This design was run with modified .lib files in place of the original ASAP7 PDK's. Gate delays, capacitances and power were changed (see the excerpt below), so these are not the results of the original ASAP7. The PDK's .lef, .gds and wire RC files are unchanged.

`config.mk`:
```
export PLATFORM = asap7
export DESIGN_NAME = wallace_mac_accum_flat
export DESIGN_NICKNAME = d
export VERILOG_FILES = /design/src/rtl/mac_pkg.sv /design/src/rtl/wallace_mac_accum_if.sv /design/src/rtl/WallaceTreeMultpr8x8.sv /design/src/rtl/wallace_mac_accum.sv /design/src/flat_wrapper.sv
export SDC_FILE = /design/constraint.sdc
export NUM_CORES = 1
export LEC_CHECK = 0
export ABC_CLOCK_PERIOD_IN_PS = 420
export BC_NLDM_LIB_FILES = /design/modified/asap7sc7p5t_AO_RVT_FF_nldm_211120.lib /design/modified/asap7sc7p5t_INVBUF_RVT_FF_nldm_220122.lib /design/modified/asap7sc7p5t_OA_RVT_FF_nldm_211120.lib /design/modified/asap7sc7p5t_SIMPLE_RVT_FF_nldm_211120.lib /design/modified/asap7sc7p5t_SEQ_RVT_FF_nldm_220123.lib
export BUFFER_PORTS_ARGS = -buffer_cell BUFx4_ASAP7_75t_R
export CAP_MARGIN = 20
export CORE_ASPECT_RATIO = 0.9
export CORE_MARGIN = 1.5
export CORE_UTILIZATION = 30
export CORNER = BC
export CTS_BUF_LIST = BUFx4_ASAP7_75t_R
export DETAILED_ROUTE_END_ITERATION = 16
export GPL_TIMING_DRIVEN = 0
export PLACE_DENSITY = 0.45
export SLEW_MARGIN = 20
export SYNTH_ARGS = -nofsm -noshare
export SYNTH_HDL_FRONTEND = slang
export SYNTH_HIERARCHICAL = 1
export SYNTH_MINIMUM_KEEP_SIZE = 0
export SYNTH_SLANG_ARGS = --single-unit
```
`constraint.sdc`:
```
# times in ps, capacitances in fF
create_clock -name clk -period 420 [get_ports clk]
set_input_delay 63 -clock clk [delete_from_list [all_inputs] [get_ports clk]]
set_output_delay 63 -clock clk [all_outputs]
set_load 1 [all_outputs]
```
`src/rtl/mac_pkg.sv`:
```
// mac_pkg: shared types, widths and helpers for the wallace_mac_accum stage.
//   state_t    - accumulate FSM state (EMPTY, PARTIAL)
//   PROD_W     - width of the 8x8 product
//   cnt_width  - width of a term counter able to hold max_terms
package mac_pkg;

    typedef enum logic {EMPTY, PARTIAL} state_t;

    localparam int PROD_W = 16;

    function automatic int cnt_width(input int max_terms);
        return $clog2(max_terms) + 1;
    endfunction

endpackage

```
`src/rtl/wallace_mac_accum_if.sv`:
```
// wallace_mac_accum_if: operand stream in, group result out, plus clear.
//   master: operand streamer / result consumer side (drives in_*, clear, out_ready)
//   slave : the MAC stage (drives in_ready, out_valid, out_acc, out_count, out_ovf)
//   in_valid/in_ready/in_a/in_b/in_last - operand pair handshake
//   clear                               - synchronous flush of pipeline and partial group
//   out_valid/out_ready                 - result handshake
//   out_acc/out_count/out_ovf           - group sum, term count, sticky overflow
interface wallace_mac_accum_if
    import mac_pkg::*;
#(
    parameter int ACC_W = 24,
    parameter int CNT_W = cnt_width(256)
);

    logic             in_valid;
    logic             in_ready;
    logic [7:0]       in_a;
    logic [7:0]       in_b;
    logic             in_last;
    logic             clear;
    logic             out_valid;
    logic             out_ready;
    logic [ACC_W-1:0] out_acc;
    logic [CNT_W-1:0] out_count;
    logic             out_ovf;

    modport master (
        output in_valid, in_a, in_b, in_last, clear, out_ready,
        input  in_ready, out_valid, out_acc, out_count, out_ovf
    );

    modport slave (
        input  in_valid, in_a, in_b, in_last, clear, out_ready,
        output in_ready, out_valid, out_acc, out_count, out_ovf
    );

endinterface

```
`src/rtl/WallaceTreeMultpr8x8.sv`:
```
// WallaceTreeMultpr8x8: combinational unsigned 8x8 multiplier built as a Wallace tree.
//   a, b - unsigned operands
//   prod - 16-bit product
module WallaceTreeMultpr8x8
    import mac_pkg::*;
(
    input  logic [7:0]        a,
    input  logic [7:0]        b,
    output logic [PROD_W-1:0] prod
);

    // 3:2 carry-save compressor on whole rows: returns {carry<<1, sum}.
    // Carries past bit 15 are dropped; the true product never needs them.
    function automatic logic [2*PROD_W-1:0] csa(input logic [PROD_W-1:0] x, y, z);
        return {((x & y) | (x & z) | (y & z)) << 1, x ^ y ^ z};
    endfunction

    logic [PROD_W-1:0] pp [8];
    logic [PROD_W-1:0] s  [6];
    logic [PROD_W-1:0] c  [6];

    // 8 rows -> 6 -> 4 -> 3 -> 2, then one carry-propagate add.
    always_comb begin
        for (int i = 0; i < 8; i++) pp[i] = {8'b0, a & {8{b[i]}}} << i;
        {c[0], s[0]} = csa(pp[0], pp[1], pp[2]);
        {c[1], s[1]} = csa(pp[3], pp[4], pp[5]);
        {c[2], s[2]} = csa(s[0], c[0], s[1]);
        {c[3], s[3]} = csa(c[1], pp[6], pp[7]);
        {c[4], s[4]} = csa(s[2], c[2], s[3]);
        {c[5], s[5]} = csa(s[4], c[4], c[3]);
        prod = s[5] + c[5];
    end

endmodule

```
`src/rtl/wallace_mac_accum.sv`:
```
// wallace_mac_accum: pipelined multiply-accumulate, one result per in_last-terminated group.
//   clk - rising-edge clock
//   rst - asynchronous active-high reset
//   bus - wallace_mac_accum_if.slave (operand stream in, group result out, clear)
// Optional: define MAC_SAT_EN to saturate the accumulator to all ones on overflow
// (for the rest of the group); otherwise it wraps and out_ovf is the only indication.
module wallace_mac_accum
    import mac_pkg::*;
#(
    parameter int ACC_W     = 24,
    parameter int MAX_TERMS = 256,
    parameter int CNT_W     = cnt_width(MAX_TERMS)
) (
    input logic                clk,
    input logic                rst,
    wallace_mac_accum_if.slave bus
);

    logic              s1_valid_q, s1_valid_d, s1_last_q, s1_last_d;
    logic [7:0]        s1_a_q, s1_a_d, s1_b_q, s1_b_d;
    logic              s2_valid_q, s2_valid_d, s2_last_q, s2_last_d;
    logic [PROD_W-1:0] s2_prod_q, s2_prod_d;
    state_t            state_q, state_d;
    logic [ACC_W-1:0]  acc_q, acc_d;
    logic [CNT_W-1:0]  cnt_q, cnt_d;
    logic              ovf_q, ovf_d;
    logic              out_valid_q, out_valid_d, out_ovf_q, out_ovf_d;
    logic [ACC_W-1:0]  out_acc_q, out_acc_d;
    logic [CNT_W-1:0]  out_count_q, out_count_d;

    logic              stall, accept, close, new_ovf;
    logic [PROD_W-1:0] prod;
    logic [ACC_W:0]    sum;
    logic [ACC_W-1:0]  new_acc;
    logic [CNT_W-1:0]  new_cnt;

    WallaceTreeMultpr8x8 u_mult (
        .a    (s1_a_q),
        .b    (s1_b_q),
        .prod (prod)
    );

    assign stall        = out_valid_q & ~bus.out_ready;
    assign bus.in_ready = ~stall & ~bus.clear;
    assign accept       = bus.in_valid & bus.in_ready;

    // In EMPTY the running values are ignored so a new group starts from the product alone.
    assign sum     = {1'b0, (state_q == EMPTY) ? '0 : acc_q} + {{(ACC_W + 1 - PROD_W){1'b0}}, s2_prod_q};
    assign new_cnt = ((state_q == EMPTY) ? '0 : cnt_q) + CNT_W'(1);
    assign new_ovf = ((state_q == EMPTY) ? 1'b0 : ovf_q) | sum[ACC_W];
    assign close   = s2_last_q | (new_cnt == CNT_W'(MAX_TERMS));
`ifdef MAC_SAT_EN
    assign new_acc = new_ovf ? '1 : sum[ACC_W-1:0];
`else
    assign new_acc = sum[ACC_W-1:0];
`endif

    always_comb begin
        s1_valid_d  = s1_valid_q;
        s1_last_d   = s1_last_q;
        s1_a_d      = s1_a_q;
        s1_b_d      = s1_b_q;
        s2_valid_d  = s2_valid_q;
        s2_last_d   = s2_last_q;
        s2_prod_d   = s2_prod_q;
        state_d     = state_q;
        acc_d       = acc_q;
        cnt_d       = cnt_q;
        ovf_d       = ovf_q;
        out_valid_d = out_valid_q & ~bus.out_ready;
        out_acc_d   = out_acc_q;
        out_count_d = out_count_q;
        out_ovf_d   = out_ovf_q;
        if (bus.clear) begin
            s1_valid_d = 1'b0;
            s2_valid_d = 1'b0;
            state_d    = EMPTY;
            acc_d      = '0;
            cnt_d      = '0;
            ovf_d      = 1'b0;
        end else if (!stall) begin
            s1_valid_d = accept;
            if (accept) begin
                s1_a_d    = bus.in_a;
                s1_b_d    = bus.in_b;
                s1_last_d = bus.in_last;
            end
            s2_valid_d = s1_valid_q;
            s2_last_d  = s1_last_q;
            s2_prod_d  = prod;
            if (s2_valid_q) begin
                state_d = close ? EMPTY : PARTIAL;
                acc_d   = close ? '0 : new_acc;
                cnt_d   = close ? '0 : new_cnt;
                ovf_d   = close ? 1'b0 : new_ovf;
                if (close) begin
                    out_valid_d = 1'b1;
                    out_acc_d   = new_acc;
                    out_count_d = new_cnt;
                    out_ovf_d   = new_ovf;
                end
            end
        end
    end

    always_ff @(posedge clk or posedge rst) begin
        if (rst) begin
            s1_valid_q  <= 1'b0;
            s1_last_q   <= 1'b0;
            s1_a_q      <= '0;
            s1_b_q      <= '0;
            s2_valid_q  <= 1'b0;
            s2_last_q   <= 1'b0;
            s2_prod_q   <= '0;
            state_q     <= EMPTY;
            acc_q       <= '0;
            cnt_q       <= '0;
            ovf_q       <= 1'b0;
            out_valid_q <= 1'b0;
            out_acc_q   <= '0;
            out_count_q <= '0;
            out_ovf_q   <= 1'b0;
        end else begin
            s1_valid_q  <= s1_valid_d;
            s1_last_q   <= s1_last_d;
            s1_a_q      <= s1_a_d;
            s1_b_q      <= s1_b_d;
            s2_valid_q  <= s2_valid_d;
            s2_last_q   <= s2_last_d;
            s2_prod_q   <= s2_prod_d;
            state_q     <= state_d;
            acc_q       <= acc_d;
            cnt_q       <= cnt_d;
            ovf_q       <= ovf_d;
            out_valid_q <= out_valid_d;
            out_acc_q   <= out_acc_d;
            out_count_q <= out_count_d;
            out_ovf_q   <= out_ovf_d;
        end
    end

    assign bus.out_valid = out_valid_q;
    assign bus.out_acc   = out_acc_q;
    assign bus.out_count = out_count_q;
    assign bus.out_ovf   = out_ovf_q;

endmodule

```
`src/flat_wrapper.sv`:
```
// flat-port wrapper written by rule: the top's interface ports become plain ports
module wallace_mac_accum_flat import mac_pkg::*;
#(
    parameter int ACC_W     = 24,
    parameter int MAX_TERMS = 256,
    parameter int CNT_W     = cnt_width(MAX_TERMS)
)
  (clk, rst, bus_in_valid, bus_in_a, bus_in_b, bus_in_last, bus_clear, bus_out_ready, bus_in_ready, bus_out_valid, bus_out_acc, bus_out_count, bus_out_ovf);
  wallace_mac_accum_if #(.ACC_W(ACC_W), .CNT_W(CNT_W)) bus_i ();
  input logic clk;
  input logic rst;
  input wire logic [$bits(bus_i.in_valid)-1:0] bus_in_valid;
  input wire logic [$bits(bus_i.in_a)-1:0] bus_in_a;
  input wire logic [$bits(bus_i.in_b)-1:0] bus_in_b;
  input wire logic [$bits(bus_i.in_last)-1:0] bus_in_last;
  input wire logic [$bits(bus_i.clear)-1:0] bus_clear;
  input wire logic [$bits(bus_i.out_ready)-1:0] bus_out_ready;
  output wire logic [$bits(bus_i.in_ready)-1:0] bus_in_ready;
  output wire logic [$bits(bus_i.out_valid)-1:0] bus_out_valid;
  output wire logic [$bits(bus_i.out_acc)-1:0] bus_out_acc;
  output wire logic [$bits(bus_i.out_count)-1:0] bus_out_count;
  output wire logic [$bits(bus_i.out_ovf)-1:0] bus_out_ovf;
  assign bus_i.in_valid = bus_in_valid;
  assign bus_i.in_a = bus_in_a;
  assign bus_i.in_b = bus_in_b;
  assign bus_i.in_last = bus_in_last;
  assign bus_i.clear = bus_clear;
  assign bus_i.out_ready = bus_out_ready;
  assign bus_in_ready = bus_i.in_ready;
  assign bus_out_valid = bus_i.out_valid;
  assign bus_out_acc = bus_i.out_acc;
  assign bus_out_count = bus_i.out_count;
  assign bus_out_ovf = bus_i.out_ovf;
  wallace_mac_accum #(.ACC_W(ACC_W), .MAX_TERMS(MAX_TERMS), .CNT_W(CNT_W)) u_core (.clk(clk), .rst(rst), .bus(bus_i));
endmodule
```
`asap7_excerpts/config.mk`:
```
# Some lines of asap7/config.mk
# The design's config.mk overrides what is set with ?=.
export DONT_USE_CELLS          = *x1p*_ASAP7* *xp*_ASAP7*
export DONT_USE_CELLS          += SDF* ICG*
export PLACE_DENSITY ?= 0.60
export MIN_ROUTING_LAYER       ?= M2
export MIN_CLK_ROUTING_LAYER   ?= M4
export MAX_ROUTING_LAYER       ?= M7
```
`asap7_excerpts/tech.lef`:
```
# Some lines of asap7/lef/asap7_tech_1x_201209.lef
LAYER M1
  TYPE ROUTING ;
  DIRECTION VERTICAL ;
  PITCH 0.036 ;
  WIDTH 0.018 ;
END M1
LAYER M2
  TYPE ROUTING ;
  DIRECTION HORIZONTAL ;
  WIDTH 0.018 ;
  PITCH 0.045 0.036 ;
END M2
LAYER M3
  TYPE ROUTING ;
  DIRECTION VERTICAL ;
  PITCH 0.036 ;
  WIDTH 0.018 ;
END M3
LAYER M4
  TYPE ROUTING ;
  DIRECTION HORIZONTAL ;
  PITCH 0.048 ;
  WIDTH 0.024 ;
END M4
LAYER M5
  TYPE ROUTING ;
  DIRECTION VERTICAL ;
  PITCH 0.048 ;
  WIDTH 0.024 ;
END M5
LAYER M6
  TYPE ROUTING ;
  DIRECTION HORIZONTAL ;
  PITCH 0.064 ;
  WIDTH 0.032 ;
END M6
LAYER M7
  TYPE ROUTING ;
  DIRECTION VERTICAL ;
  PITCH 0.064 ;
  WIDTH 0.032 ;
  TYPE ROUTING ;
  DIRECTION VERTICAL ;
END M7
# Some lines of asap7/lef/asap7sc7p5t_28_R_1x_220121a.lef
SITE asap7sc7p5t
  CLASS CORE ;
  SIZE 0.054 BY 0.270 ;
END asap7sc7p5t
```
`asap7_excerpts/setRC.tcl`:
```
# Some lines of asap7/setRC.tcl
# kohm/um and fF/um, for estimates until the routed wires are extracted.
set_layer_rc -layer M2 -resistance 4.62311E-02 -capacitance 1.84542E-01
set_layer_rc -layer M3 -resistance 3.63251E-02 -capacitance 1.53955E-01
set_layer_rc -layer M4 -resistance 2.03083E-02 -capacitance 1.89434E-01
set_layer_rc -layer M5 -resistance 1.93005E-02 -capacitance 1.71593E-01
set_layer_rc -layer M6 -resistance 1.18619E-02 -capacitance 1.76146E-01
set_layer_rc -layer M7 -resistance 1.25311E-02 -capacitance 1.47030E-01
set_wire_rc -signal -resistance 3.23151E-02 -capacitance 1.73323E-01
set_wire_rc -clock -resistance 5.13971E-02 -capacitance 1.44549E-01
```
`asap7_excerpts/modified/cells.lib`:
```
/* modified .lib (not the original values) */
/* An excerpt, not the whole library; the values are the modified ones that the flow read. Cells:
   for some kinds of gate, the type with the most instances after synthesis of run 1. Some cells of
   the worst setup path after synthesis of run 1 are included. Delay tables are given for some arcs
   of that path, cut to the rows and columns near its slews and loads. Where several tables fit an
   arc's edges, the slowest sets its delay; tables that set no delay on this path are left out.
   Further tables are examples, with their first few index points only. Units and nominal
   conditions, the same in each file, are given once. Everything else is left out. */
/* /design/modified/asap7sc7p5t_AO_RVT_FF_nldm_211120.lib (modified) */
library (asap7sc7p5t_AO_RVT_FF_nldm_211120) {
  delay_model : table_lookup;
  capacitive_load_unit (1,ff);
  leakage_power_unit : "1pW";
  time_unit : "1ps";
  voltage_unit : "1V";
  nom_voltage : 0.77;
  lu_table_template (delay_template_7x7_x1) {
    variable_1 : input_net_transition;
    variable_2 : total_output_net_capacitance;
  }
  cell (AO21x1_ASAP7_75t_R) {
    area : 0.08748;
    leakage_power () {
      value : 93.4972;
    }
    pin (Y) {
      direction : output;
      function : "(A1 * A2) + (B)";
    }
    pin (A1) {
      direction : input;
      capacitance : 0.595208;
    }
    pin (A2) {
      direction : input;
      capacitance : 0.608806;
    }
    pin (B) {
      direction : input;
      capacitance : 0.609084;
    }
  }
  cell (AOI22x1_ASAP7_75t_R) {
    area : 0.1458;
    pin (Y) {
      direction : output;
      function : "(!A1 * !B1) + (!A1 * !B2) + (!A2 * !B1) + (!A2 * !B2)";
      timing () {
        related_pin : "B2";
        timing_sense : negative_unate;
        timing_type : combinational;
        when : "(!A1 * A2 * B1)";
        cell_rise (delay_template_7x7_x1) {
          index_1 ("5, 10, 20");
          index_2 ("0.72, 1.44");
          values ( \
            "6.17647, 7.52213", \
            "6.96761, 8.32006", \
            "8.21611, 9.78236" \
          );
        }
      }
    }
    pin (A1) {
      direction : input;
      capacitance : 1.15095;
    }
    pin (A2) {
      direction : input;
      capacitance : 1.28156;
    }
    pin (B1) {
      direction : input;
      capacitance : 1.05906;
    }
    pin (B2) {
      direction : input;
      capacitance : 1.19862;
    }
  }
}
/* /design/modified/asap7sc7p5t_INVBUF_RVT_FF_nldm_220122.lib (modified) */
library (asap7sc7p5t_INVBUF_RVT_FF_nldm_211120) {
  lu_table_template (delay_template_7x7_x1) {
    variable_1 : input_net_transition;
    variable_2 : total_output_net_capacitance;
  }
  cell (BUFx2_ASAP7_75t_R) {
    area : 0.0729;
    leakage_power () {
      value : 53.0569;
    }
    pin (Y) {
      direction : output;
      function : "A";
      timing () {
        related_pin : "A";
        timing_sense : positive_unate;
        timing_type : combinational;
        cell_fall (delay_template_7x7_x1) {
          index_1 ("5, 10");
          index_2 ("5.76, 11.52, 23.04");
          values ( \
            "14.9542, 20.2995, 30.6627", \
            "16.1941, 21.5378, 31.9125" \
          );
        }
      }
    }
    pin (A) {
      direction : input;
      capacitance : 0.507797;
    }
  }
  cell (INVx1_ASAP7_75t_R) {
    area : 0.04374;
    leakage_power () {
      value : 25.4406;
    }
    pin (Y) {
      direction : output;
      function : "!A";
      timing () {
        related_pin : "A";
        timing_sense : negative_unate;
        timing_type : combinational;
        cell_rise (delay_template_7x7_x1) {
          index_1 ("5, 10, 20, 40");
          index_2 ("1.44, 2.88");
          values ( \
            "3.69488, 5.68807", \
            "4.56165, 6.54586", \
            "6.00839, 8.35864", \
            "8.00082, 11.1492" \
          );
        }
      }
    }
    pin (A) {
      direction : input;
      capacitance : 0.574321;
    }
  }
}
/* /design/modified/asap7sc7p5t_OA_RVT_FF_nldm_211120.lib (modified) */
library (asap7sc7p5t_OA_RVT_FF_nldm_211120) {
  lu_table_template (delay_template_7x7_x1) {
    variable_1 : input_net_transition;
    variable_2 : total_output_net_capacitance;
  }
  cell (OA21x2_ASAP7_75t_R) {
    area : 0.10206;
    leakage_power () {
      value : 121.945;
    }
    pin (Y) {
      direction : output;
      function : "(A1 * B) + (A2 * B)";
    }
    pin (A1) {
      direction : input;
      capacitance : 0.513236;
    }
    pin (A2) {
      direction : input;
      capacitance : 0.538247;
    }
    pin (B) {
      direction : input;
      capacitance : 0.528146;
    }
  }
  cell (OA22x2_ASAP7_75t_R) {
    area : 0.1458;
    pin (Y) {
      direction : output;
      function : "(A1 * B1) + (A1 * B2) + (A2 * B1) + (A2 * B2)";
      timing () {
        related_pin : "B1";
        timing_sense : positive_unate;
        timing_type : combinational;
        when : "(A1 * A2 * !B2)";
        cell_fall (delay_template_7x7_x1) {
          index_1 ("5, 10");
          index_2 ("1.44, 2.88");
          values ( \
            "10.573, 11.9806", \
            "11.2125, 12.6216" \
          );
        }
      }
    }
    pin (A1) {
      direction : input;
      capacitance : 0.506976;
    }
    pin (A2) {
      direction : input;
      capacitance : 0.539161;
    }
    pin (B1) {
      direction : input;
      capacitance : 0.467458;
    }
    pin (B2) {
      direction : input;
      capacitance : 0.513111;
    }
  }
}
/* /design/modified/asap7sc7p5t_SIMPLE_RVT_FF_nldm_211120.lib (modified) */
library (asap7sc7p5t_SIMPLE_RVT_FF_nldm_250407) {
  lu_table_template (delay_template_7x7) {
    variable_1 : input_net_transition;
    variable_2 : total_output_net_capacitance;
  }
  power_lut_template (power_template_7x7) {
    variable_1 : input_transition_time;
    variable_2 : total_output_net_capacitance;
  }
  cell (AND2x2_ASAP7_75t_R) {
    area : 0.08748;
    cell_leakage_power : 89.5617;
    leakage_power () {
      value : 89.5617;
    }
    pin (Y) {
      direction : output;
      function : "(A * B)";
    }
    pin (A) {
      direction : input;
      capacitance : 0.429801;
    }
    pin (B) {
      direction : input;
      capacitance : 0.438528;
    }
  }
  cell (AND3x1_ASAP7_75t_R) {
    area : 0.08748;
    pin (Y) {
      direction : output;
      function : "(A * B * C)";
      timing () {
        related_pin : "C";
        timing_sense : positive_unate;
        timing_type : combinational;
        cell_rise (delay_template_7x7) {
          index_1 ("5, 10, 20");
          index_2 ("0.72, 1.44");
          values ( \
            "13.3648, 15.3967", \
            "13.8871, 15.9154", \
            "14.822, 16.857" \
          );
        }
      }
    }
    pin (A) {
      direction : input;
      capacitance : 0.496525;
    }
    pin (B) {
      direction : input;
      capacitance : 0.46546;
    }
    pin (C) {
      direction : input;
      capacitance : 0.490517;
    }
  }
  cell (FAx1_ASAP7_75t_R) {
    area : 0.20412;
    cell_leakage_power : 84.3494;
    leakage_power () {
      value : 84.3494;
    }
    pin (CON) {
      direction : output;
      function : "(!A * !B) + (!A * !CI) + (!B * !CI)";
      timing () {
        related_pin : "B";
        timing_sense : negative_unate;
        timing_type : combinational;
        when : "(A * !CI)";
        cell_fall (delay_template_7x7) {
          index_1 ("5, 10");
          index_2 ("0.72, 1.44, 2.88");
          values ( \
            "8.77399, 10.9493, 15.184", \
            "9.76673, 11.971, 16.2292" \
          );
        }
      }
      internal_power () {
        related_pin : "CI";
        rise_power (power_template_7x7) {
          index_1 ("5, 10");
          index_2 ("0.72, 1.44");
          values ( \
            "0.772401, 0.77772", \
            "0.761034, 0.769376" \
          );
        }
      }
    }
    pin (SN) {
      direction : output;
      function : "(A * B * !CI) + (A * !B * CI) + (!A * B * CI) + (!A * !B * !CI)";
    }
    pin (A) {
      direction : input;
      capacitance : 2.02285;
    }
    pin (B) {
      direction : input;
      capacitance : 2.21956;
    }
    pin (CI) {
      direction : input;
      capacitance : 1.63478;
    }
  }
  cell (NAND2x1_ASAP7_75t_R) {
    area : 0.08748;
    cell_leakage_power : 46.0044;
    leakage_power () {
      value : 46.0044;
    }
    pin (Y) {
      direction : output;
      function : "(!A) + (!B)";
      timing () {
        related_pin : "A";
        timing_sense : negative_unate;
        timing_type : combinational;
        cell_rise (delay_template_7x7) {
          index_1 ("10, 20, 40");
          index_2 ("0.72, 1.44, 2.88");
          values ( \
            "6.95155, 8.44207, 11.3418", \
            "9.09778, 10.8713, 13.8854", \
            "12.2044, 14.4837, 18.411" \
          );
        }
      }
    }
    pin (A) {
      direction : input;
      capacitance : 0.863184;
    }
    pin (B) {
      direction : input;
      capacitance : 0.86444;
    }
  }
  cell (NOR2x1_ASAP7_75t_R) {
    area : 0.08748;
    cell_leakage_power : 24.7714;
    leakage_power () {
      value : 24.7714;
    }
    pin (Y) {
      direction : output;
      function : "(!A * !B)";
      timing () {
        related_pin : "A";
        timing_sense : negative_unate;
        timing_type : combinational;
        cell_rise (delay_template_7x7) {
          index_1 ("20, 40");
          index_2 ("0.72, 1.44, 2.88, 5.76");
          values ( \
            "5.61784, 6.98163, 9.40273, 13.7425", \
            "6.85601, 8.53406, 11.4306, 16.3717" \
          );
        }
      }
    }
    pin (A) {
      direction : input;
      capacitance : 1.08944;
    }
    pin (B) {
      direction : input;
      capacitance : 1.10419;
    }
  }
  cell (OR3x1_ASAP7_75t_R) {
    area : 0.08748;
    cell_leakage_power : 68.4383;
    leakage_power () {
      value : 68.4383;
    }
    pin (Y) {
      direction : output;
      function : "(A) + (B) + (C)";
      timing () {
        related_pin : "A";
        timing_sense : positive_unate;
        timing_type : combinational;
        cell_rise (delay_template_7x7) {
          index_1 ("10, 20, 40");
          index_2 ("0.72, 1.44");
          values ( \
            "7.51885, 8.89376", \
            "8.78698, 10.1817", \
            "10.3549, 11.7699" \
          );
        }
      }
    }
    pin (A) {
      direction : input;
      capacitance : 0.594862;
    }
    pin (B) {
      direction : input;
      capacitance : 0.558;
    }
    pin (C) {
      direction : input;
      capacitance : 0.588104;
    }
  }
  cell (TIEHIx1_ASAP7_75t_R) {
    area : 0.04374;
    cell_leakage_power : 0.908088;
    leakage_power () {
      value : 0.908088;
    }
    pin (H) {
      direction : output;
      function : "1";
    }
  }
  cell (XNOR2x2_ASAP7_75t_R) {
    area : 0.16038;
    cell_leakage_power : 86.4444;
    leakage_power () {
      value : 86.4444;
    }
    pin (Y) {
      direction : output;
      function : "(A * B) + (!A * !B)";
      internal_power () {
        related_pin : "B";
        rise_power (power_template_7x7) {
          index_1 ("5, 10");
          index_2 ("1.44, 2.88, 5.76");
          values ( \
            "1.14032, 1.15832, 1.17359", \
            "1.12943, 1.14635, 1.16255" \
          );
        }
      }
    }
    pin (A) {
      direction : input;
      capacitance : 1.158;
    }
    pin (B) {
      direction : input;
      capacitance : 1.08534;
    }
  }
  cell (XOR2x2_ASAP7_75t_R) {
    area : 0.16038;
    pin (Y) {
      direction : output;
      function : "(A * !B) + (!A * B)";
      timing () {
        related_pin : "A";
        timing_sense : non_unate;
        timing_type : combinational;
        cell_rise (delay_template_7x7) {
          index_1 ("10, 20, 40");
          index_2 ("1.44, 2.88");
          values ( \
            "15.7259, 17.3835", \
            "17.3595, 19.0184", \
            "19.7748, 21.4206" \
          );
        }
      }
    }
    pin (A) {
      direction : input;
      capacitance : 1.06553;
    }
    pin (B) {
      direction : input;
      capacitance : 1.15746;
    }
  }
}
/* /design/modified/asap7sc7p5t_SEQ_RVT_FF_nldm_220123.lib (modified) */
library (asap7sc7p5t_SEQ_RVT_FF_nldm_220123) {
  lu_table_template (delay_template_7x7) {
    variable_1 : input_net_transition;
    variable_2 : total_output_net_capacitance;
  }
  power_lut_template (passive_power_template_7x1) {
    variable_1 : input_transition_time;
  }
  cell (DFFASRHQNx1_ASAP7_75t_R) {
    area : 0.37908;
    leakage_power () {
      value : 169.697;
    }
    pin (QN) {
      direction : output;
      function : "IQN";
      timing () {
        related_pin : "CLK";
        timing_sense : non_unate;
        timing_type : rising_edge;
        cell_rise (delay_template_7x7) {
          index_1 ("5, 10, 20");
          index_2 ("0.72, 1.44");
          values ( \
            "28.0774, 30.7616", \
            "29.2288, 31.9208", \
            "31.2868, 33.979" \
          );
        }
      }
    }
    pin (CLK) {
      direction : input;
      capacitance : 0.372332;
      internal_power () {
        when : "(!D * !RESETN * !SETN * !QN)";
        rise_power (passive_power_template_7x1) {
          index_1 ("5, 10, 20");
          values ( \
            "0.2676, 0.263728, 0.259978" \
          );
        }
      }
    }
    pin (D) {
      direction : input;
      capacitance : 0.461337;
    }
    pin (RESETN) {
      direction : input;
      capacitance : 0.594153;
    }
    pin (SETN) {
      direction : input;
      capacitance : 0.8617;
    }
    ff (IQN,IQNN) {
      clear : "!SETN";
      clocked_on : "CLK";
      next_state : "!D";
      preset : "!RESETN";
    }
  }
}
```
(results with the modified .lib)
# Cells and area after synthesis of run 1, for the excerpt's cell types

Instances and area:

| cell             | count | area of all instances (um^2) |
|---|---|---|
| INVx1            | 131   | 5.730 |
| DFFASRHQNx1      | 106   | 40.182 |
| NAND2x1          | 69    | 6.036 |
| BUFx2            | 67    | 4.884 |
| AO21x1           | 65    | 5.686 |
| XNOR2x2          | 57    | 9.142 |
| OA21x2           | 57    | 5.817 |
| AND2x2           | 53    | 4.636 |
| NOR2x1           | 45    | 3.937 |
| AND3x1           | 35    | 3.062 |
| OR3x1            | 35    | 3.062 |
| FAx1             | 34    | 6.940 |
| XOR2x2           | 26    | 4.170 |
| AOI22x1          | 4     | 0.583 |
| OA22x2           | 3     | 0.437 |
| TIEHIx1          | 1     | 0.044 |
| other types (30) | 213   | 27.819 |
| all cells        | 1001  | 132.168 |

# Worst setup path after synthesis of run 1, arc by arc

OpenSTA, ideal clock, no wires.

Kind: register -> register
Launch clock arrival: 0.0 ps

Arc by arc:

| cell        | timing arc | edge in and out | slew at the input (ps) | fanout | load capacitance (fF) | cell delay (ps) | output arrival (ps) |
|---|---|---|---|---|---|---|---|
| DFFASRHQNx1 | CLK to QN  | rise to rise    | 0.0                    | 1      | 0.57                  | 26.4            | 26.4 |
| INVx1       | A to Y     | rise to fall    | 9.4                    | 2      | 1.12                  | 3.6             | 30.0 |
| BUFx2       | A to Y     | fall to fall    | 4.2                    | 10     | 6.23                  | 15.2            | 45.1 |
| NAND2x1     | A to Y     | fall to rise    | 14.2                   | 2      | 2.22                  | 11.1            | 56.2 |
| XOR2x2      | B to Y     | rise to rise    | 14.4                   | 1      | 1.09                  | 16.4            | 72.6 |
| XNOR2x2     | B to Y     | rise to fall    | 5.1                    | 2      | 2.67                  | 16.9            | 89.5 |
| FAx1        | B to SN    | fall to fall    | 7.3                    | 2      | 2.15                  | 32.2            | 121.7 |
| XOR2x2      | A to Y     | fall to rise    | 26.9                   | 2      | 1.68                  | 18.5            | 140.2 |
| AND3x1      | C to Y     | rise to rise    | 6.3                    | 1      | 1.17                  | 14.8            | 154.9 |
| BUFx6f      | A to Y     | rise to rise    | 9.1                    | 2      | 4.26                  | 10.2            | 165.2 |
| FAx1        | B to CON   | rise to fall    | 5.9                    | 1      | 0.57                  | 8.5             | 173.7 |
| INVx1       | A to Y     | fall to rise    | 12.3                   | 1      | 1.63                  | 5.2             | 178.9 |
| FAx1        | CI to CON  | rise to fall    | 6.7                    | 3      | 3.15                  | 15.6            | 194.4 |
| NOR2x1      | A to Y     | fall to rise    | 27.8                   | 1      | 1.63                  | 7.9             | 202.4 |
| FAx1        | CI to CON  | rise to fall    | 9.2                    | 2      | 2.30                  | 13.6            | 215.9 |
| MAJx2       | B to Y     | fall to fall    | 24.4                   | 2      | 1.72                  | 19.1            | 235.1 |
| OA221x2     | B2 to Y    | fall to fall    | 7.2                    | 1      | 0.47                  | 12.1            | 247.1 |
| OA22x2      | B1 to Y    | fall to fall    | 4.4                    | 2      | 2.22                  | 11.3            | 258.4 |
| MAJx2       | C to Y     | fall to fall    | 6.2                    | 1      | 1.20                  | 14.0            | 272.3 |
| AOI22x1     | B2 to Y    | fall to rise    | 5.9                    | 1      | 0.59                  | 6.1             | 278.4 |
| OR3x1       | A to Y     | rise to rise    | 11.7                   | 1      | 0.53                  | 7.4             | 285.8 |
| OA21x2      | B to Y     | rise to rise    | 4.0                    | 1      | 0.46                  | 8.0             | 293.8 |

Arrival: 293.8 ps
Required time: 409.1 ps
Setup slack: 115.3 ps

(results with the modified .lib)
==> results of run 1 <==
-- worst max-delay path, stage by stage, from the launching register on --
cell and delay, ps:
DFFASRHQNx1 35, BUFx6f 14, BUFx4f 16, BUFx3 19, BUFx3 19, BUFx2 22
BUFx2 25, OR2x2 14, FAx1 16, OA211x2 16, OR5x1 27, AO21x1 15
AO21x1 16, AO21x1 15, BUFx6f 12, NAND2x1 9, AO221x1 13
-- layer usage --
layer / part of all wire / up-vias / wire length [um]
M1: - / 3474 / -
M2: 0.44 / 5161 / 1300
M3: 0.50 / 265 / 1480
M4: 0.046 / 28 / 135
M5: 0.012 / 0 / 36
M6: 0 / 0 / 0
M7: 0 / - / 0
-- kinds of logic (layout without fill, tap and decap cells) --
family,Yosys count,after routing
other,1,106
adder cells (fa/ha/maj),52,52
XOR/XNOR,84,84
AO/OA/AOI/OAI,248,248
buffers and inverters,215,285
flip-flops,106,106
AND/OR/NAND/NOR,295,295
-- cells in the mapped netlist (9+ instances only) --
library cell,number
AND2x2,53
AND3x1,35
AO21x1,65
AO221x1,11
AO22x1,10
AO32x1,9
AOI21x1,20
BUFx2,67
DFFASRHQNx1,106
FAx1,34
INVx1,131
MAJx2,18
NAND2x1,69
NOR2x1,45
OA211x2,13
OA21x2,57
OAI21x1,15
OAI22x1,19
OR2x2,25
OR3x1,35
XNOR2x2,57
XOR2x2,26
-- cells in the final DEF, fill, tap and decap left out, drive strengths merged, types with 13 or more instances in the layout --
| cell | count |
|---|---|
| NOR2 | 46 |
| XNOR2 | 58 |
| AOI21 | 20 |
| BUF | 148 |
| FA | 34 |
| DFFASRHQN | 106 |
| NAND2 | 69 |
| TIEHI | 106 |
| MAJ | 18 |
| OA21 | 57 |
| OR3 | 36 |
| AO21 | 65 |
| XOR2 | 26 |
| OR2 | 25 |
| AND3 | 35 |
| OAI22 | 19 |
| OAI21 | 15 |
| AND2 | 56 |
| OA211 | 13 |
| INV | 137 |
-- metrics by stage --
stage | area, um^2 | hold slack (ps) | setup WS (ps) | utilization | power [mW]
after floorplan | 137 | 24.9 | 115 | - | 2.73
after global placement | 147 | 26.0 | 97.0 | 0.337 | 3.01
after detailed placement | 147 | 26.0 | 95.4 | 0.338 | 3.02
after CTS | 148 | 26.2 | 93.0 | 0.341 | 3.21
after global routing | 148 | 26.6 | 83.0 | 0.341 | 3.33
final | 148 | 26.0 | 96.4 | 0.341 | 3.18
-- where the power goes --
| part | switching (mW) | total, mW | internal, mW |
|---|---|---|---|
| Clock | 0.115 | 0.188 | 0.0726 |
| Combinational | 1.07 | 2.58 | 1.51 |
| Sequential | 0.0426 | 0.410 | 0.368 |
-- flip-flops by register name, summed over array words and instances (netlist names), 8 cells and up --
name	cells
u_core/s2_prod_q	16
u_core/s1_b_q	8
u_core/acc_q	24
u_core/bus.out_count	9
u_core/bus.out_acc	24
u_core/cnt_q	9
u_core/s1_a_q	8
-- cell type report --
cell class | instances | area (um^2) | share of cell area
inverters | 132 | 5.80 | 0.0391
tie cells | 106 | 4.64 | 0.0313
well taps | 146 | 4.26 | 0.0287
flip-flops and latches | 106 | 40.2 | 0.271
clock buffers | 9 | 0.919 | 0.00619
plain buffers | 83 | 6.78 | 0.0457
repair buffers | 56 | 5.93 | 0.0400
multi-input cells | 679 | 79.4 | 0.535
clock inverters | 5 | 0.437 | 0.00295
-- worst max path at each step --
stage	end	slack, ps	depth (start not counted)
6_report	u_core/acc_q[20]	96	16
5_1_grt	u_core/acc_q[18]	83	16
4_1_cts	u_core/s2_prod_q[15]	93	21
3_5_place_dp	u_core/s2_prod_q[15]	95	21
3_3_place_gp	u_core/s2_prod_q[15]	97	21
2_1_floorplan	u_core/s2_prod_q[15]	115	21
==> flow_metrics.tcl, run 1 <==
set metrics [dict create \
    netlist_area_um2 132 \
    slew_headroom 0.647 \
    htree_num_levels 3 \
    grt_use_m3 0.127 \
    yosysSeqAreaShare 0.304 \
    grt_usage 0.0626 \
    min_path_cells 1 \
    p_leak_nw 68.5 \
    cts_hold_buf 0 \
    cts_buffer_depth 2 \
    synth_top_area_share 0.304 \
    hold_violations 0 \
    synth_area_per_cell_um2 0.132 \
    hp-start "u_core/bus.out_count[2]" \
    critPathRequiredTime_ps 449 \
    tritoncts "built" \
    placed_cells 1308 \
    start_kind "flip-flop" \
    hp-class "reg -> reg" \
    r2r_slack_ps 96 \
    max_cap_violations 0 \
    r2r_start "u_core/state_q" \
    yosysWarnings 34 \
    fp.dieW_um 25.1 \
    synth_compound_area_frac 0.225 \
    clockRootBuffer "BUFx4" \
    clock_sinks 106 \
    rsz0062_at_grt "no" \
    m2_usage 0.150 \
    nFillCells 2204 \
    cts_made_buffers 9 \
    clkSlewWorstSetupHoldPaths_ps 17 \
    grt_max_degree 69 \
    wire_per_inst_um 2.23 \
    crit_arrival_ps 353 \
    vias 8928 \
    dieHeight_um 22.9 \
    ys_async_sr_fraction 1.00 \
    synthCells 1001 \
    yosys-top-cells-area "DFFASRHQNx1, XNOR2x2, FAx1" \
    layout.nets 1229 \
    yosys.area_share.simple 0.203 \
    drive_above_1_share 0.367 \
    ctsResizeCount 0 \
    grt-busiest-layer "M2" \
    critical_path_class "reg -> reg" \
    remaining_drc_errors 0 \
    clock_latency_ps 40 \
    timing.setup.tns_ps 0 \
    die_area_um2 576 \
    cellPowerDensity_nw_per_um2 21400 \
    synth_seq_cells 106 \
    crit_start "u_core/state_q" \
    drt_iter0_markers 187 \
    io_pins 58 \
    vias_per_cell 6.75 \
    initial_core_util 0.304 \
    postCtsSetupRepairBufs 0 \
    grt_pass1_wl_mm 4.59 \
    worst_slew_pin_slew_ps 113 \
    setup_viol 0 \
    core_area_um2 435 \
    wirelength_mm 2.95 \
    grt_use_m4 0.0178 \
    dpl.hpwl_mm 2.32 \
    final_cells 1322 \
    worst_setup_path_end_kind "flip-flop" \
    min_to "u_core/bus.out_count[2]" \
    fmax_mhz 3090 \
    ant_nets 0 \
    io_buffers 55 \
    synth_comb_area_leader "compound AO/OA/AOI/OAI gates" \
    gp_congestion 0.552 \
    min_period_ps 324 \
    period_share 0.771 \
    grt_overflow_total 0 \
    r2r-end "u_core/acc_q[20]" \
    irDropWorstVdd_uv 7730 \
    syn_to_final_growth_pct 12.2 \
    fp-row-count 73 \
    synth_top_cell_by_area "DFFASRHQNx1" \
    insertedDiodeCount 0 \
    synth_xor_xnor_area_share 0.102 \
    final_max_slew_viol_count 0 \
    synthFlopType "DFFASRHQNx1" \
    synth_cell_type_count 46 \
    cp_max_fo 10 \
    yosys.area_share.adder 0.0704 \
    ff2ff_path_depth 16 \
    status "completed" \
    clock-skew-final_ps 3.46 \
    drtPass1Iterations 4 \
    grt_pass1_vias 8240 \
]
No activity file was read; power rests on OpenSTA's default activity.
==> inputs of run 2 (changes only) <==
ABC_CLOCK_PERIOD_IN_PS = 290   (was 420)
PLACE_DENSITY = 0.47   (was 0.45)
clock period = 290 ps   (was 420 ps; I/O delays follow)
(results with the modified .lib)
==> run 2 against run 1 <==
The run now ends with negative setup slack unresolved. Non-clock buffer count up 25. Routed wire length decreased by 1.4%. Die area did not move. Utilization grew 0.94 points. Fmax grew 8.0%. Combinational power grew 64%.
==> flow_metrics.tcl, run 2 (same netlist as run 1, synthesis figures left out) <==
set metrics [dict create \
    critPathRequiredTime_ps 319 \
    grt_pass1_wl_mm 4.54 \
    min_path_cells 2 \
    drtPass1Iterations 4 \
    core_area_um2 435 \
    insertedDiodeCount 0 \
    cts_buffer_depth 2 \
    grt_usage 0.0615 \
    max_cap_violations 0 \
    fp.dieW_um 25.1 \
    gp_congestion 0.559 \
    slowest_delay_ps 34 \
    power.total_mw 5.12 \
    worst_slew_pin_slew_ps 85.1 \
    fmax_mhz 3340 \
    hold_slack_ps 14.2 \
    hold_violations 0 \
    cp_cell_sequence "INVx1, BUFx6f, NAND2x2, FAx1, INVx1, FAx1, FAx1, FAx1, INVx1, NOR2x1, FAx1, MAJx2, OA221x2, OA22x2, MAJx2, AOI22x1, OR3x1, OA21x2" \
    critPathSlowestCell "FAx1" \
    io_pins 58 \
    cp_max_fo 6 \
    critical_path_class "reg -> reg" \
    htree_num_levels 3 \
    fp-row-count 73 \
    ff2ff_path_depth 18 \
    clock_sinks 106 \
    final_max_slew_viol_count 0 \
    die_area_um2 576 \
    clkSlewWorstSetupHoldPaths_ps 17 \
    cts_made_buffers 9 \
    slew_headroom 0.734 \
    io_buffers 55 \
    grt_pass1_vias 8335 \
    vias 9119 \
    violations "negative setup slack" \
    rsz0062_at_grt "yes" \
    dieHeight_um 22.9 \
    clock_latency_ps 41 \
    cts_hold_buf 0 \
    p_leak_nw 70.8 \
    crit_arrival_ps 328 \
    wirelength_mm 2.91 \
    worst_setup_path_end_kind "flip-flop" \
    setup_viol 2 \
    min_period_ps 300 \
    hp-class "in -> reg" \
    status "complete, but fails checks" \
    drive_above_1_share 0.392 \
    initial_core_util 0.304 \
    syn_to_final_growth_pct 15.3 \
    start_kind "flip-flop" \
    clockRootBuffer "BUFx4" \
    vias_per_cell 6.76 \
    grt_max_degree 68 \
    fin_ws_ps -9.71 \
    tritoncts "built" \
    wire_per_inst_um 2.15 \
    crit_path_frequent_cell "FAx1" \
    layout_commonest_cell "INVx1" \
    irDropWorstVdd_uv 13000 \
    dpl.hpwl_mm 2.29 \
    drt_iter0_markers 218 \
    remaining_drc_errors 0 \
    pre_cts_slack_ps -33.5 \
    grt_overflow_total 0 \
    period_share 1.03 \
    clock-skew-final_ps 4.03 \
    layout.nets 1254 \
    ant_nets 0 \
    most-common-layout-cells "INVx1, DFFASRHQNx1, TIEHIx1, AO21x1, BUFx4" \
    cellPowerDensity_nw_per_um2 33600 \
]
[run 2: timing repair]
action	in CTS	in global routing
resized for setup	8	6
setup endpoints to repair	24	5
setup buffers	20	15
pin swaps	21	23
cloned	0	0
[run 2: final cells by class]
class	count	area, um^2
Fill cell	2180	283
Multi-Input combinational cell	679	79.9
Sequential cell	106	40.2
Timing Repair Buffer	90	8.94
Buffer	74	6.40
Inverter	132	5.89
Tie cell	106	4.64
Tap cell	146	4.26
Clock inverter	7	1.31
Clock buffer	9	0.919
[run 2: worst max-delay path, delay by kind of cell (launching register included)]
family	cells	cell delay, ps
AOI/OAI and AO/OA	4	39
DFF	1	30
adders and majority gates	7	169
and+or+nand+nor	3	20
buffers and inverters	4	27
[run 2: final timing paths]
kind / start / end / slack, ps
min in group asynchronous: rst / u_core/s2_prod_q[0] / 16
setup / recovery: u_core/s1_b_q[1] / u_core/s2_prod_q[15] / -10
hold reg to reg: u_core/bus.out_count[1] / u_core/bus.out_count[1] / 26
setup reg to reg: u_core/s1_b_q[1] / u_core/s2_prod_q[15] / -10
hold / removal: bus_in_last / u_core/s1_last_q / 14
max in group asynchronous: rst / u_core/bus.out_acc[7] / 222
[run 2: through the flow]
stage | utilization | cells | setup TNS (ps) | area (um^2)
final | 0.350 | 1349 | -11.5 | 152
after global routing | 0.350 | 1349 | -52.3 | 152
after CTS | 0.347 | 1335 | -25.0 | 151
after detailed placement | 0.339 | 1308 | -341 | 147
after global placement | 0.338 | 1307 | -311 | 147
after floorplan | - | 1106 | -5.00 | 137
[run 2: where the power goes]
part	internal (mW)	leakage (nW)	switching, mW
registers	0.532	10.7	0.0618
logic	2.60	59.2	1.64
clock network	0.113	0.875	0.182
total	3.24	70.8	1.88
[run 2: metal layers]
metal | track usage | vias up | wire length (um)
M7 | 0 | - | 0
M6 | 0 | 0 | 0
M5 | 0.00933 | 0 | 36
M4 | 0.0187 | 32 | 136
M3 | 0.123 | 258 | 1430
M2 | 0.148 | 5305 | 1300
M1 | - | 3524 | -
==> inputs of run 3 (changes only) <==
CORE_MARGIN = unset   (was 1.5)
SLEW_MARGIN = 25   (was 20)
(results with the modified .lib)
==> run 3 against run 2 <==
The flow still finishes with violations (negative setup slack). First-iteration DRC count rose by 18%. Non-clock buffer count fell by 10. Worst hold slack got worse by 0.39 ps. Setup slack got worse by 0.94 ps. Critical path type unchanged. Critical endpoint unchanged. Largest power group unchanged.
==> flow_metrics.tcl, run 3 (same netlist as run 1, synthesis figures left out) <==
set metrics [dict create \
    status "complete, but fails checks" \
    violations "negative setup slack" \
    io_buffers 55 \
    grt_overflow_total 0 \
    worst_setup_path_end_kind "flip-flop" \
    syn_to_final_growth_pct 13.9 \
    nFillCells 2141 \
    seqPwrFrac 0.117 \
    timing.setup.tns_ps -19.6 \
    grt_max_degree 63 \
    clock-skew-final_ps 3.26 \
    grt_pass1_wl_mm 4.57 \
    gp_congestion 0.550 \
    clkSlewWorstSetupHoldPaths_ps 16 \
    core_area_um2 435 \
    vias 9118 \
    vias_per_cell 6.81 \
    hold_slack_ps 13.8 \
    fin_ws_ps -10.7 \
    cts_made_buffers 9 \
    drt_iter0_markers 257 \
    worst_slew_pin_slew_ps 99.2 \
    dieHeight_um 21.9 \
    cts_hold_buf 0 \
    tritoncts "built" \
    placed_area_um2 147 \
    rsz0062_at_grt "yes" \
    stdcell_area_um2 151 \
    clock_latency_ps 40 \
    switching_share 0.365 \
    power.total_mw 5.07 \
    max_cap_violations 0 \
    crit_arrival_ps 329 \
    utilization 0.346 \
    irDropWorstVdd_uv 12800 \
    critPathRequiredTime_ps 319 \
    die_area_um2 529 \
    clkPwrFrac 0.058 \
    fp-row-count 73 \
    seqCellArea_um2 40.2 \
    period_share 1.04 \
    cellPowerDensity_nw_per_um2 33600 \
    cts_buffer_depth 2 \
    initial_core_util 0.304 \
    ant_nets 0 \
    slew_headroom 0.690 \
    cp_max_fo 6 \
    dpl.hpwl_mm 2.28 \
    p_leak_nw 69.7 \
    insertedDiodeCount 0 \
    drtPass1Iterations 4 \
    final_max_slew_viol_count 0 \
    htree_num_levels 3 \
    drive_above_1_share 0.386 \
    remaining_drc_errors 0 \
    p_int_mw 3.21 \
    clock_sinks 106 \
    grt_pass1_vias 8304 \
    hp-class "in -> reg" \
    grt_usage 0.0681 \
    min_period_ps 301 \
    most-common-layout-cells "INVx1, DFFASRHQNx1, TIEHIx1, NAND2x1" \
    combPwrFrac 0.825 \
    multi_input_area_um2 79.6 \
    layout.nets 1244 \
    critical_path_class "reg -> reg" \
    wire_per_inst_um 2.17 \
    io_pins 58 \
    p_switching_mw 1.85 \
    setup_viol 2 \
    wirelength_mm 2.90 \
    layout_commonest_cell "INVx1" \
    clockRootBuffer "BUFx4" \
    fp.dieW_um 24.1 \
    hold_violations 0 \
    start_kind "flip-flop" \
    fmax_mhz 3330 \
]
==> run 3: changes by cell type in the layout (fill, tap and decap cells not counted), sizes merged <==
cell / delta
CKINVDC: -2
INV: +1
BUF: -9
==> run 3: layout make-up <==
cell class | count | share of cell area
inverter | 132 | 0.0394
multi-input combinational | 679 | 0.528
sequential | 106 | 0.267
timing repair buffer | 84 | 0.0560
clock inverter | 6 | 0.00484
tie | 106 | 0.0308
buffer | 70 | 0.0386
tap | 146 | 0.0283
clock buffer | 10 | 0.00678
==> run 3: per-stage QoR <==
stage	worst slack [ps]	cells
floorplan	-5.00	1106
global placement	-30.1	1307
detailed placement	-31.1	1308
CTS	-10.0	1331
global route	-19.7	1339
finish	-10.7	1339
==> run 3: final timing paths <==
kind	end	depth (start not counted)	slack, ps	startpoint
hold / removal	u_core/s1_b_q[2]	2	14	bus_in_b[2]
setup / recovery	u_core/s2_prod_q[15]	18	-11	u_core/s1_b_q[1]
setup reg to reg	u_core/s2_prod_q[15]	18	-11	u_core/s1_b_q[1]
max in group asynchronous	u_core/bus.out_acc[16]	3	208	rst
min in group asynchronous	u_core/s2_prod_q[0]	2	20	rst
hold reg to reg	u_core/bus.out_count[1]	1	26	u_core/bus.out_count[1]
==> run 3: critical path, stage by stage, from the launching register on <==
cell and delay [ps]:
DFFASRHQNx1 30, INVx1 5, BUFx6f 10, NAND2x2 6, FAx1 24, INVx1 6
FAx1 36, FAx1 33, FAx1 32, INVx1 7, NOR2x1 7, FAx1 12
MAJx2 17, OA221x2 12, OA22x2 11, MAJx2 14, AOI22x1 8, OR3x1 8
OA21x2 8
==> run 3: power by group through the flow <==
stage | registers, mW | clock network [mW] | logic, mW
after floorplan | 0.595 | 0 | 3.36
after global placement | 0.606 | 0 | 3.75
after detailed placement | 0.605 | 0 | 3.77
after CTS | 0.596 | 0.300 | 4.04
after global routing | 0.603 | 0.315 | 4.36
final | 0.595 | 0.293 | 4.18
==> run 3: per-layer routing <==
layer,share of wire,up-vias,wire length [um],GRT usage
M1,-,3504,-,-
M2,0.44,5268,1280,0.168
M3,0.49,316,1430,0.135
M4,0.054,30,157,0.0204
M5,0.010,0,30,0.00900
M6,0,0,0,0
M7,0,-,0,0
==> run 3: repair_timing <==
action	CTS	global route
endpoints found under the setup margin	21	6
setup buffers	20	8
pin swaps	26	16
gates resized for setup	10	1
